<file path="src/rtl/regfile_arbiter_if.sv">
// rtl/regfile_arbiter_if.sv - requester A/B command, grant/done and register file port bundle.
// ERR is present only when REGFILE_ARB_READBACK_EN is defined.
interface regfile_arbiter_if #(
  parameter int DATA_W = 4,
  parameter int ADDR_W = 2
);
  logic              A_REQ, B_REQ;
  logic              A_WE, B_WE;
  logic [ADDR_W-1:0] A_RS, A_RT, A_RW;
  logic [ADDR_W-1:0] B_RS, B_RT, B_RW;
  logic [DATA_W-1:0] A_DW, B_DW;
  logic              A_GNT, B_GNT;
  logic              A_DONE, B_DONE;
  logic [DATA_W-1:0] A_CRS, A_CRT, B_CRS, B_CRT;
  logic [ADDR_W-1:0] RS, RT, RW;
  logic [DATA_W-1:0] DW;
  logic              RG_WE;
  logic [DATA_W-1:0] CRS, CRT;
`ifdef REGFILE_ARB_READBACK_EN
  logic              ERR;
`endif

  modport slave (
    input  A_REQ, B_REQ, A_WE, B_WE, A_RS, A_RT, A_RW, B_RS, B_RT, B_RW,
           A_DW, B_DW, CRS, CRT,
    output A_GNT, B_GNT, A_DONE, B_DONE, A_CRS, A_CRT, B_CRS, B_CRT,
           RS, RT, RW, DW, RG_WE
`ifdef REGFILE_ARB_READBACK_EN
    , output ERR
`endif
  );

  modport master (
    output A_REQ, B_REQ, A_WE, B_WE, A_RS, A_RT, A_RW, B_RS, B_RT, B_RW,
           A_DW, B_DW, CRS, CRT,
    input  A_GNT, B_GNT, A_DONE, B_DONE, A_CRS, A_CRT, B_CRS, B_CRT,
           RS, RT, RW, DW, RG_WE
`ifdef REGFILE_ARB_READBACK_EN
    , input ERR
`endif
  );
endinterface

</file>
<file path="src/rtl/regfile_arbiter.sv">
// rtl/regfile_arbiter.sv - round-robin two-requester arbiter in front of a register file port.
// Define REGFILE_ARB_READBACK_EN to verify every write with a readback cycle and a sticky ERR flag.
module regfile_arbiter #(
  parameter int DATA_W = 4,
  parameter int ADDR_W = 2
) (
  input logic               CLK,
  input logic               RST,
  regfile_arbiter_if.slave  bus
);
  localparam logic [1:0] IDLE     = 2'd0;
  localparam logic [1:0] SERVE    = 2'd1;
`ifdef REGFILE_ARB_READBACK_EN
  localparam logic [1:0] READBACK = 2'd2;
`endif

  logic [1:0]        state;
  logic              ptr_b;
  logic              win_b;
  logic              pick_b;
  logic              we_q;
  logic [ADDR_W-1:0] rs_q, rt_q, rw_q;
  logic [DATA_W-1:0] dw_q;
  logic              a_done_q, b_done_q;
  logic [DATA_W-1:0] a_crs_q, a_crt_q, b_crs_q, b_crt_q;
  logic              finish;
  logic              in_serve;
  logic              in_readback;
  logic [DATA_W-1:0] ret_rs, ret_rt;

  // B wins only when A is idle or when A was the last one served.
  assign pick_b   = bus.B_REQ & (~bus.A_REQ | ptr_b);
  assign in_serve = (state == SERVE);

`ifdef REGFILE_ARB_READBACK_EN
  logic err_q;
  assign in_readback = (state == READBACK);
  assign finish      = (in_serve & ~we_q) | in_readback;
`else
  assign in_readback = 1'b0;
  assign finish      = in_serve;
`endif

  // Writes report zero read data; reads return the register file outputs.
  assign ret_rs = we_q ? '0 : bus.CRS;
  assign ret_rt = we_q ? '0 : bus.CRT;

  always_ff @(posedge CLK) begin
    if (RST) begin
      state    <= IDLE;
      ptr_b    <= 1'b0;
      win_b    <= 1'b0;
      we_q     <= 1'b0;
      rs_q     <= '0;
      rt_q     <= '0;
      rw_q     <= '0;
      dw_q     <= '0;
      a_done_q <= 1'b0;
      b_done_q <= 1'b0;
      a_crs_q  <= '0;
      a_crt_q  <= '0;
      b_crs_q  <= '0;
      b_crt_q  <= '0;
`ifdef REGFILE_ARB_READBACK_EN
      err_q    <= 1'b0;
`endif
    end else begin
      a_done_q <= finish & ~win_b;
      b_done_q <= finish & win_b;
      if (finish) begin
        if (win_b) begin
          b_crs_q <= ret_rs;
          b_crt_q <= ret_rt;
        end else begin
          a_crs_q <= ret_rs;
          a_crt_q <= ret_rt;
        end
      end
      case (state)
        IDLE: begin
          if (bus.A_REQ | bus.B_REQ) begin
            state <= SERVE;
            win_b <= pick_b;
            ptr_b <= ~pick_b;
            we_q  <= pick_b ? bus.B_WE : bus.A_WE;
            rs_q  <= pick_b ? bus.B_RS : bus.A_RS;
            rt_q  <= pick_b ? bus.B_RT : bus.A_RT;
            rw_q  <= pick_b ? bus.B_RW : bus.A_RW;
            dw_q  <= pick_b ? bus.B_DW : bus.A_DW;
          end
        end
`ifdef REGFILE_ARB_READBACK_EN
        SERVE:    state <= we_q ? READBACK : IDLE;
        READBACK: begin
          state <= IDLE;
          if (bus.CRS != dw_q) err_q <= 1'b1;
        end
`else
        SERVE:    state <= IDLE;
`endif
        default:  state <= IDLE;
      endcase
    end
  end

  // Every output is forced low while reset is asserted, aborting any write in flight.
  assign bus.A_GNT  = ~RST & in_serve & ~win_b;
  assign bus.B_GNT  = ~RST & in_serve & win_b;
  assign bus.RG_WE  = ~RST & in_serve & we_q;
  assign bus.A_DONE = ~RST & a_done_q;
  assign bus.B_DONE = ~RST & b_done_q;
  assign bus.RS     = RST ? '0 : (in_readback ? rw_q : rs_q);
  assign bus.RT     = RST ? '0 : rt_q;
  assign bus.RW     = RST ? '0 : rw_q;
  assign bus.DW     = RST ? '0 : dw_q;
  assign bus.A_CRS  = RST ? '0 : a_crs_q;
  assign bus.A_CRT  = RST ? '0 : a_crt_q;
  assign bus.B_CRS  = RST ? '0 : b_crs_q;
  assign bus.B_CRT  = RST ? '0 : b_crt_q;
`ifdef REGFILE_ARB_READBACK_EN
  assign bus.ERR    = ~RST & err_q;
`endif
endmodule

</file>
<file path="src/flat_wrapper.sv">
// flat-port wrapper written by rule: the top's interface ports become plain ports
module regfile_arbiter_flat 
#(
  parameter int DATA_W = 4,
  parameter int ADDR_W = 2
)
  (CLK, RST, bus_A_REQ, bus_B_REQ, bus_A_WE, bus_B_WE, bus_A_RS, bus_A_RT, bus_A_RW, bus_B_RS, bus_B_RT, bus_B_RW, bus_A_DW, bus_B_DW, bus_CRS, bus_CRT, bus_A_GNT, bus_B_GNT, bus_A_DONE, bus_B_DONE, bus_A_CRS, bus_A_CRT, bus_B_CRS, bus_B_CRT, bus_RS, bus_RT, bus_RW, bus_DW, bus_RG_WE);
  regfile_arbiter_if #(.DATA_W(DATA_W), .ADDR_W(ADDR_W)) bus_i ();
  input logic CLK;
  input logic RST;
  input wire logic [$bits(bus_i.A_REQ)-1:0] bus_A_REQ;
  input wire logic [$bits(bus_i.B_REQ)-1:0] bus_B_REQ;
  input wire logic [$bits(bus_i.A_WE)-1:0] bus_A_WE;
  input wire logic [$bits(bus_i.B_WE)-1:0] bus_B_WE;
  input wire logic [$bits(bus_i.A_RS)-1:0] bus_A_RS;
  input wire logic [$bits(bus_i.A_RT)-1:0] bus_A_RT;
  input wire logic [$bits(bus_i.A_RW)-1:0] bus_A_RW;
  input wire logic [$bits(bus_i.B_RS)-1:0] bus_B_RS;
  input wire logic [$bits(bus_i.B_RT)-1:0] bus_B_RT;
  input wire logic [$bits(bus_i.B_RW)-1:0] bus_B_RW;
  input wire logic [$bits(bus_i.A_DW)-1:0] bus_A_DW;
  input wire logic [$bits(bus_i.B_DW)-1:0] bus_B_DW;
  input wire logic [$bits(bus_i.CRS)-1:0] bus_CRS;
  input wire logic [$bits(bus_i.CRT)-1:0] bus_CRT;
  output wire logic [$bits(bus_i.A_GNT)-1:0] bus_A_GNT;
  output wire logic [$bits(bus_i.B_GNT)-1:0] bus_B_GNT;
  output wire logic [$bits(bus_i.A_DONE)-1:0] bus_A_DONE;
  output wire logic [$bits(bus_i.B_DONE)-1:0] bus_B_DONE;
  output wire logic [$bits(bus_i.A_CRS)-1:0] bus_A_CRS;
  output wire logic [$bits(bus_i.A_CRT)-1:0] bus_A_CRT;
  output wire logic [$bits(bus_i.B_CRS)-1:0] bus_B_CRS;
  output wire logic [$bits(bus_i.B_CRT)-1:0] bus_B_CRT;
  output wire logic [$bits(bus_i.RS)-1:0] bus_RS;
  output wire logic [$bits(bus_i.RT)-1:0] bus_RT;
  output wire logic [$bits(bus_i.RW)-1:0] bus_RW;
  output wire logic [$bits(bus_i.DW)-1:0] bus_DW;
  output wire logic [$bits(bus_i.RG_WE)-1:0] bus_RG_WE;
  assign bus_i.A_REQ = bus_A_REQ;
  assign bus_i.B_REQ = bus_B_REQ;
  assign bus_i.A_WE = bus_A_WE;
  assign bus_i.B_WE = bus_B_WE;
  assign bus_i.A_RS = bus_A_RS;
  assign bus_i.A_RT = bus_A_RT;
  assign bus_i.A_RW = bus_A_RW;
  assign bus_i.B_RS = bus_B_RS;
  assign bus_i.B_RT = bus_B_RT;
  assign bus_i.B_RW = bus_B_RW;
  assign bus_i.A_DW = bus_A_DW;
  assign bus_i.B_DW = bus_B_DW;
  assign bus_i.CRS = bus_CRS;
  assign bus_i.CRT = bus_CRT;
  assign bus_A_GNT = bus_i.A_GNT;
  assign bus_B_GNT = bus_i.B_GNT;
  assign bus_A_DONE = bus_i.A_DONE;
  assign bus_B_DONE = bus_i.B_DONE;
  assign bus_A_CRS = bus_i.A_CRS;
  assign bus_A_CRT = bus_i.A_CRT;
  assign bus_B_CRS = bus_i.B_CRS;
  assign bus_B_CRT = bus_i.B_CRT;
  assign bus_RS = bus_i.RS;
  assign bus_RT = bus_i.RT;
  assign bus_RW = bus_i.RW;
  assign bus_DW = bus_i.DW;
  assign bus_RG_WE = bus_i.RG_WE;
  regfile_arbiter #(.DATA_W(DATA_W), .ADDR_W(ADDR_W)) u_core (.CLK(CLK), .RST(RST), .bus(bus_i));
endmodule
</file>
<file path="config.mk">
export PLATFORM = asap7
export DESIGN_NAME = regfile_arbiter_flat
export DESIGN_NICKNAME = d
export VERILOG_FILES = /design/src/rtl/regfile_arbiter_if.sv /design/src/rtl/regfile_arbiter.sv /design/src/flat_wrapper.sv
export SDC_FILE = /design/constraint.sdc
export NUM_CORES = 1
export LEC_CHECK = 0
export ABC_AREA = 1
export BUFFER_PORTS_ARGS = -buffer_cell BUFx2_ASAP7_75t_R
export CAP_MARGIN = 20
export CORE_MARGIN = 1.5
export CORE_UTILIZATION = 52
export CORNER = WC
export CTS_CLUSTER_SIZE = 28
export DETAILED_ROUTE_END_ITERATION = 6
export PLACE_DENSITY = 0.92
export REMOVE_ABC_BUFFERS = 1
export SETUP_SLACK_MARGIN = 50.0
export SYNTH_ARGS = -nofsm -noshare
export SYNTH_HDL_FRONTEND = slang
export SYNTH_SLANG_ARGS = --single-unit
</file>
<file path="constraint.sdc">
# times in ps, capacitances in fF
create_clock -name CLK -period 330 [get_ports CLK]
set_clock_uncertainty 10 [all_clocks]
set_input_delay 49.5 -clock CLK [delete_from_list [all_inputs] [get_ports CLK]]
set_output_delay 49.5 -clock CLK [all_outputs]
set_load 5 [all_outputs]
</file>
==> run summary, run 1 <==
The flow ran to the end, but the final reports show violations. The final reports fail on negative setup slack. The synthesis-to-layout area growth is 36.9%. The routed design could run at a clock period as short as 352 ps. The detail-routed net length per standard cell came out at 1.63 microns.

The total area inside the core boundary comes to 50.0 sq um. The worst hold-check slack is 14.5 ps. The number of global-route vias before repair is 2097. The global placement routability congestion came out at 0.507. The M3 routed wirelength came out at 305 microns.

The share of the cycle needed by the critical path after routing is 1.07. The post-route non-filler standard cell count came out at 368. The worst hold path belongs to the class primary input to register. The number of pins with negative max-slew slack in the final report came out at 0. The sequential fraction of the synthesis area came out at 0.350.

The placed instances occupy a cell area of 32.5 sq um. In this run the remaining antenna-violating nets after routing total 0. After the first detailed-routing iteration, the DRC count stood at 38. The initial utilization of the core area, before any placement, comes to 0.534.

The total global routing overflow is 0. The wire-length estimate of the detail-placed layout is 442 microns. Adding up every negative setup slack in the final design gives -60.8 ps. The worst-skew pair later-pin latency is 76 ps. The worst setup path is launched from a register.

In the final design database the tool counted 349 nets. The max-capacitance violation count is 0. Clock tree synthesis found a total of 32 sinks.

The final routed DRC violation total came out at 0. The flop and latch count out of synthesis came out at 32. The global-route wire length before repair is 913 microns.

The reported leakage power came out at 499 nW. The power density over cell area is 6130 nW/um^2. The overall die area is 103 sq um. The top-level I/O count is 65.

The top achievable clock speed came out at 2840 MHz. At the worst endpoint, the arrival time is 292 ps. The post-synthesis instance total came out at 216. The library cell used as clock root buffer is BUFx2_ASAP7_75t_R. The pre-antenna-repair detailed-routing pass consisted of 2 iterations. A synthesized cell averages 0.124 sq um. The critical path is of the register to output port type.

The measured slew at the worst slew-check pin came out at 158 ps. Setup repair after global routing could not meet its margin everywhere. The fraction of layout cells with a size suffix above 1 is 0.487. The number of placement rows came out at 26. The number of H-tree levels is 2. Leaving out fill and tap cells, the most frequent cell in the layout is BUFx2_ASAP7_75t_R. 0 antenna diodes ended up in the layout. The port buffer count came out at 64.

The height of the die came out at 10.2 microns. The clock passes through at most 2 buffers. The overall via count from detail_route is 2143. The area of the mapped netlist is 26.7 sq um.

STA classifies the critical path endpoint as an output port. Wire segments on M4 add up to 33 microns in the final route. The via density per instance is 5.82. In the post-route analysis, the smallest setup slack over all paths is -21.6 ps. Along the worst path, the maximum fanout reaches 4. After detailed routing, the total wire length is 601 microns. The hold violation count in the final report came out at 0. Across every metal layer, demand over resource in global routing totals 0.0704. IR analysis of the VDD net gives a maximum drop of 1.78 mV. In this run the horizontal extent of the chip is 10.2 microns. The pin count of the biggest net entering global routing came out at 18. The netlist uses 18 different library cells. The final-report setup violation count is 3. The required time of the critical path came out at 271 ps. The total routed wire length on the M2 layer is 193 microns. The total placed cells including tap cells came out at 329. The post-CTS clock slew at the launch and capture registers of the worst setup and hold paths came out at 48 ps.

TritonCTS built the clock tree. The worst slew margin relative to its limit is 0.507. After filler insertion, the fill cell instance count of the layout stands at 221. Leaving out fill and tap cells, the most frequent cells in the layout are BUFx2_ASAP7_75t_R, BUFx3_ASAP7_75t_R, NOR2x1_ASAP7_75t_R.

The yosys synthesis warning count came out at 1. The finished cells cover 36.5 sq um. In this run, CTS created clock tree buffers numbering 5.
==> state kept, by name, summed over array words and instances (netlist names) <==
register	count
u_core.b_crs_q	4
u_core.a_done_q	1
u_core.state	1
u_core.we_q	1
u_core.a_crt_q	4
u_core.dw_q	4
u_core.b_done_q	1
u_core.rs_q	2
u_core.b_crt_q	4
u_core.a_crs_q	4
u_core.ptr_b	1
u_core.rw_q	2
u_core.win_b	1
u_core.rt_q	2
==> cells by family (layout without fill, tap and decap cells) <==
family,count (synthesis),after routing,synth area share
compound gates,63,63,0.289
buf+inv,44,144,0.107
flops,32,32,0.350
simple gates,77,77,0.255
==> synth_stat cells (all sizes together) <==
| cell | n | area share |
|---|---|---|
| NOR2 | 35 | 0.12 |
| OR2 | 11 | 0.036 |
| OAI21 | 11 | 0.048 |
| AND3 | 1 | 0.0033 |
| NAND2 | 28 | 0.092 |
| INV | 29 | 0.049 |
| AND2 | 2 | 0.0066 |
| OA21 | 19 | 0.073 |
| AOI211 | 11 | 0.072 |
| BUF | 15 | 0.058 |
| DFFHQN | 32 | 0.35 |
| AOI21 | 22 | 0.096 |
==> final timing paths <==
kind	cells after the start	to	startpoint	slack, ps
max	4	bus_B_GNT	u_core.state[0]	-22
min	5	u_core.rt_q[0]	bus_B_RT[0]	14
max reg2reg	7	u_core.b_crs_q[1]	u_core.state[0]	4
min reg2reg	2	u_core.dw_q[1]	u_core.dw_q[1]	92
==> worst max-delay path, stage by stage, from the launching register on <==
cell	delay [ps]
DFFHQNx1_ASAP7_75t_R	94
INVx2_ASAP7_75t_R	32
NAND2x2_ASAP7_75t_R	32
NOR2x2_ASAP7_75t_R	22
BUFx6f_ASAP7_75t_R	34
==> area by class of cell <==
| type | instances | area [sq um] | share of cell area |
|---|---|---|---|
| tap | 52 | 1.52 | 0.0415 |
| timing repair buffer | 107 | 8.84 | 0.242 |
| inverter | 29 | 1.40 | 0.0383 |
| multi-input combinational | 140 | 14.7 | 0.403 |
| clock inverter | 1 | 0.0729 | 0.00200 |
| sequential | 32 | 9.33 | 0.255 |
| clock buffer | 7 | 0.642 | 0.0176 |
==> layer usage <==
metal / up-vias / part of all wire / GRT usage
M1: 876 / - / -
M2: 1069 / 0.32 / 0.135
M3: 135 / 0.51 / 0.143
M4: 63 / 0.055 / 0.0176
M5: 0 / 0.11 / 0.0486
M6: 0 / 0 / 0
M7: - / 0 / 0
==> power breakdown <==
group          switching [mW]  leakage (nW)  internal, mW  total [mW]
clock network          0.0304          11.0        0.0253      0.0557
logic                  0.0365           402        0.0288      0.0657
registers             0.00353          86.4        0.0990       0.103
total                  0.0704           499         0.153       0.224
==> metrics by stage <==
step / setup WS, ps / util / power, mW
after detailed placement: 21.3 / 0.650 / 0.164
after floorplan: -59.6 / - / 0.143
after CTS: -19.6 / 0.713 / 0.222
after global routing: -32.2 / 0.730 / 0.231
after global placement: 28.2 / 0.650 / 0.163
final: -21.6 / 0.730 / 0.224
==> what timing repair did <==
action	CTS	global route
endpoints found under the setup margin	55	54
pin swaps	12	2
gates resized for setup	43	7
setup buffers	21	9
hold buffers	1	0
endpoints found under the hold margin	2	0
No activity file was read; power rests on OpenSTA's default activity.
==> inputs of run 2 (changes only) <==
--- a/config.mk
+++ b/config.mk
@@ -9,13 +9,15 @@
 export BUFFER_PORTS_ARGS = -buffer_cell BUFx2_ASAP7_75t_R
 export CAP_MARGIN = 20
 export CORE_MARGIN = 1.5
-export CORE_UTILIZATION = 52
+export CORE_UTILIZATION = 54
 export CORNER = WC
+export CTS_BUF_LIST = BUFx4_ASAP7_75t_R BUFx8_ASAP7_75t_R
 export CTS_CLUSTER_SIZE = 28
 export DETAILED_ROUTE_END_ITERATION = 6
-export PLACE_DENSITY = 0.92
+export PLACE_DENSITY = 0.84
 export REMOVE_ABC_BUFFERS = 1
 export SETUP_SLACK_MARGIN = 50.0
+export SKIP_LAST_GASP = 1
 export SYNTH_ARGS = -nofsm -noshare
 export SYNTH_HDL_FRONTEND = slang
 export SYNTH_SLANG_ARGS = --single-unit
==> run 2 against run 1 <==
The flow still finishes with violations (negative setup slack). Wire length is 0.67% higher. Highest routed layer unchanged. Clock power is 23% higher. Register-to-register slack better by 2 ps. Power is 6.8% higher. Core utilization is 6.0 points higher.
==> run summary, run 2 (synthesis gave the netlist of run 1 again) <==
The flow ran to the end, but the final reports show violations. The final reports fail on negative setup slack. The port buffer count came out at 64. The library cell used most frequently in the layout, excluding fill and tap cells, is BUFx2_ASAP7_75t_R. STA puts the critical path data required time at 271 ps. Routability-driven placement finished with a final weighted congestion of 0.504.

The end-of-flow core utilization came out at 0.790. The top-level I/O count is 65. The total global routing overflow came out at 0.

In the final layout, the share of cells above drive strength 1 is 0.511. Along the worst path, the maximum fanout reaches 4. Power comes to 0.239 mW. For the finished layout, the period the worst path requires is 351 ps. The clock net sink count came out at 32. The signal on the critical path passes through INVx2, NAND2x2, NOR2x1, BUFx3. The total wire length came out at 605 microns. The count of hold buffers inserted by post-cts repair is 0.

The number of pins with negative max-slew slack in the final report came out at 0. The sort of element at the start of the critical path is a register. The overall via count from detail_route came out at 2162.

The final routed DRC violation total is 0. The library cell used as clock root buffer is BUFx4_ASAP7_75t_R. The initial utilization of the core area, before any placement, comes to 0.568. Leaving out fill and tap cells, the most frequent cells in the layout are BUFx2_ASAP7_75t_R, NOR2x1_ASAP7_75t_R, DFFHQNx1_ASAP7_75t_R. Setup violations remaining at the end of the flow were counted as 3. The detail-routed net length per standard cell came out at 1.66 microns. TritonCTS built the clock tree. The via density per instance is 5.92.

Timing would allow up to 2850 MHz. The global router's overall resource usage came out at 0.0719. The first global-routing pass estimated 917 microns of wire. The height of the die came out at 10.0 microns. The startpoint identified for the worst register-to-register timing path is u_core.state[0]. The number of antenna diodes in the final layout is 0.

The HPWL after detailed placement is 439 microns. The measured slew at the worst slew-check pin came out at 158 ps. The share of the cycle needed by the critical path after routing came out at 1.06.

Across the run, the number of max-cap violations was 0. After layout, the worst setup slack is -20.8 ps. The count of antenna-violating nets left after detailed routing came out at 0.

The power density over cell area came out at 6440 nW/um^2. For this design, the slowest cell found on the critical path is DFFHQNx1_ASAP7_75t_R. The largest vdd supply drop came out at 1.58 mV. The hold violation count in the final report came out at 0. The class of the most critical hold timing path is primary input to register.

The capturing element of the worst setup path is bus_A_GNT. The number of global-route vias before repair came out at 2078. The number of DRC markers after the initial detailed-route iteration came out at 39. Headroom to the max-slew limit came out at 0.506. The top cell family by delay on the critical path is flip-flops. The footprint of the multi-input gates came out at 15.1 sq um.

The buffer levels on the longest clock path came out at 2. In this run the number of cells on the critical path is 4. The category of the most critical setup path is register to output port. The signal arrival time at the worst endpoint is 291 ps. Entering global routing, the biggest net connects 19 pins. Timing analysis after detailed placement gives a worst setup slack of 18.5 ps.

The filler cell count came out at 238. The post-CTS clock slew at the launch and capture registers of the worst setup and hold paths is 30 ps. The total CTS buffers is 5.

The number of H-tree levels came out at 2. Setup repair after global routing could not meet its margin everywhere. The worst register-to-register path has a depth of 6. The first detailed-routing pass took 2 iterations. The worst-skew pair later-pin latency is 79 ps. The synthesis-to-layout area growth is 39.2%. The buffers plus inverters on the worst setup path is 2. The worst register-to-register path has a setup slack of 6 ps.

The reported leakage power is 503 nW. The overall die area came out at 101 sq um. The worst hold-check slack came out at 3.16 ps. The register area is 9.33 sq um.

The final-stage net count is 348. The worst register-to-register path ends at u_core.ptr_b. The most critical setup path has its startpoint at u_core.state[0].

The area of the core came out at 47.0 sq um. The peak per-stage delay on the critical path is 89 ps. The worst setup path is captured at an output port. The die is 10.0 microns wide. The number of placement rows is 25.
==> run 2: cell count changes in the layout (fill, tap and decap cells not counted), sizes merged <==
cell,previous run,this run
BUF,114,113
==> run 2: stage by stage <==
step	setup TNS, ps	area (sq um)	cells
2_1_floorplan	-383	25.1	201
3_3_place_gp	0	32.7	331
3_5_place_dp	0	32.7	331
6_report	-58.6	37.1	365
4_1_cts	-58.5	35.4	355
5_1_grt	-95.6	37.1	365
==> run 2: layer usage <==
metal / up-vias / global-route usage / routed length, microns
M5: 0 / 0.0563 / 67
M2: 1097 / 0.136 / 203
M6: 0 / 0 / 0
M3: 133 / 0.139 / 294
M4: 58 / 0.0219 / 39
M1: 874 / - / -
M7: - / 0 / 0
==> run 2: area by class of cell <==
type | count | area share
Clock buffer | 7 | 0.0232
Timing Repair Buffer | 106 | 0.240
Tap cell | 50 | 0.0392
Sequential cell | 32 | 0.251
Multi-Input combinational cell | 140 | 0.406
Inverter | 29 | 0.0385
Clock inverter | 1 | 0.00196
==> run 2: worst min-delay path by stage <==
| stage | startpoint | end | cells past startpoint |
|---|---|---|---|
| CTS | RST | u_core.a_done_q | 2 |
| detailed placement | u_core.rw_q[0] | u_core.rw_q[0] | 2 |
| finish | RST | u_core.a_done_q | 2 |
| floorplan | RST | u_core.dw_q[0] | 1 |
| global route | RST | u_core.a_done_q | 2 |
| global placement | u_core.rs_q[1] | u_core.rs_q[1] | 2 |
==> run 2: where the power goes <==
group	leakage (nW)	internal, mW	switching (mW)
Clock	15.9	0.0382	0.0304
Sequential	86.4	0.0995	0.00363
Combinational	400	0.0296	0.0375
Total	503	0.167	0.0715
==> run 2: timing repair <==
action | 4_1_cts | 5_1_grt
pin swaps | 4 | 14
resized for setup | 33 | 30
cloned | 1 | 0
endpoints found under the setup margin | 54 | 61
setup buffers | 15 | 10
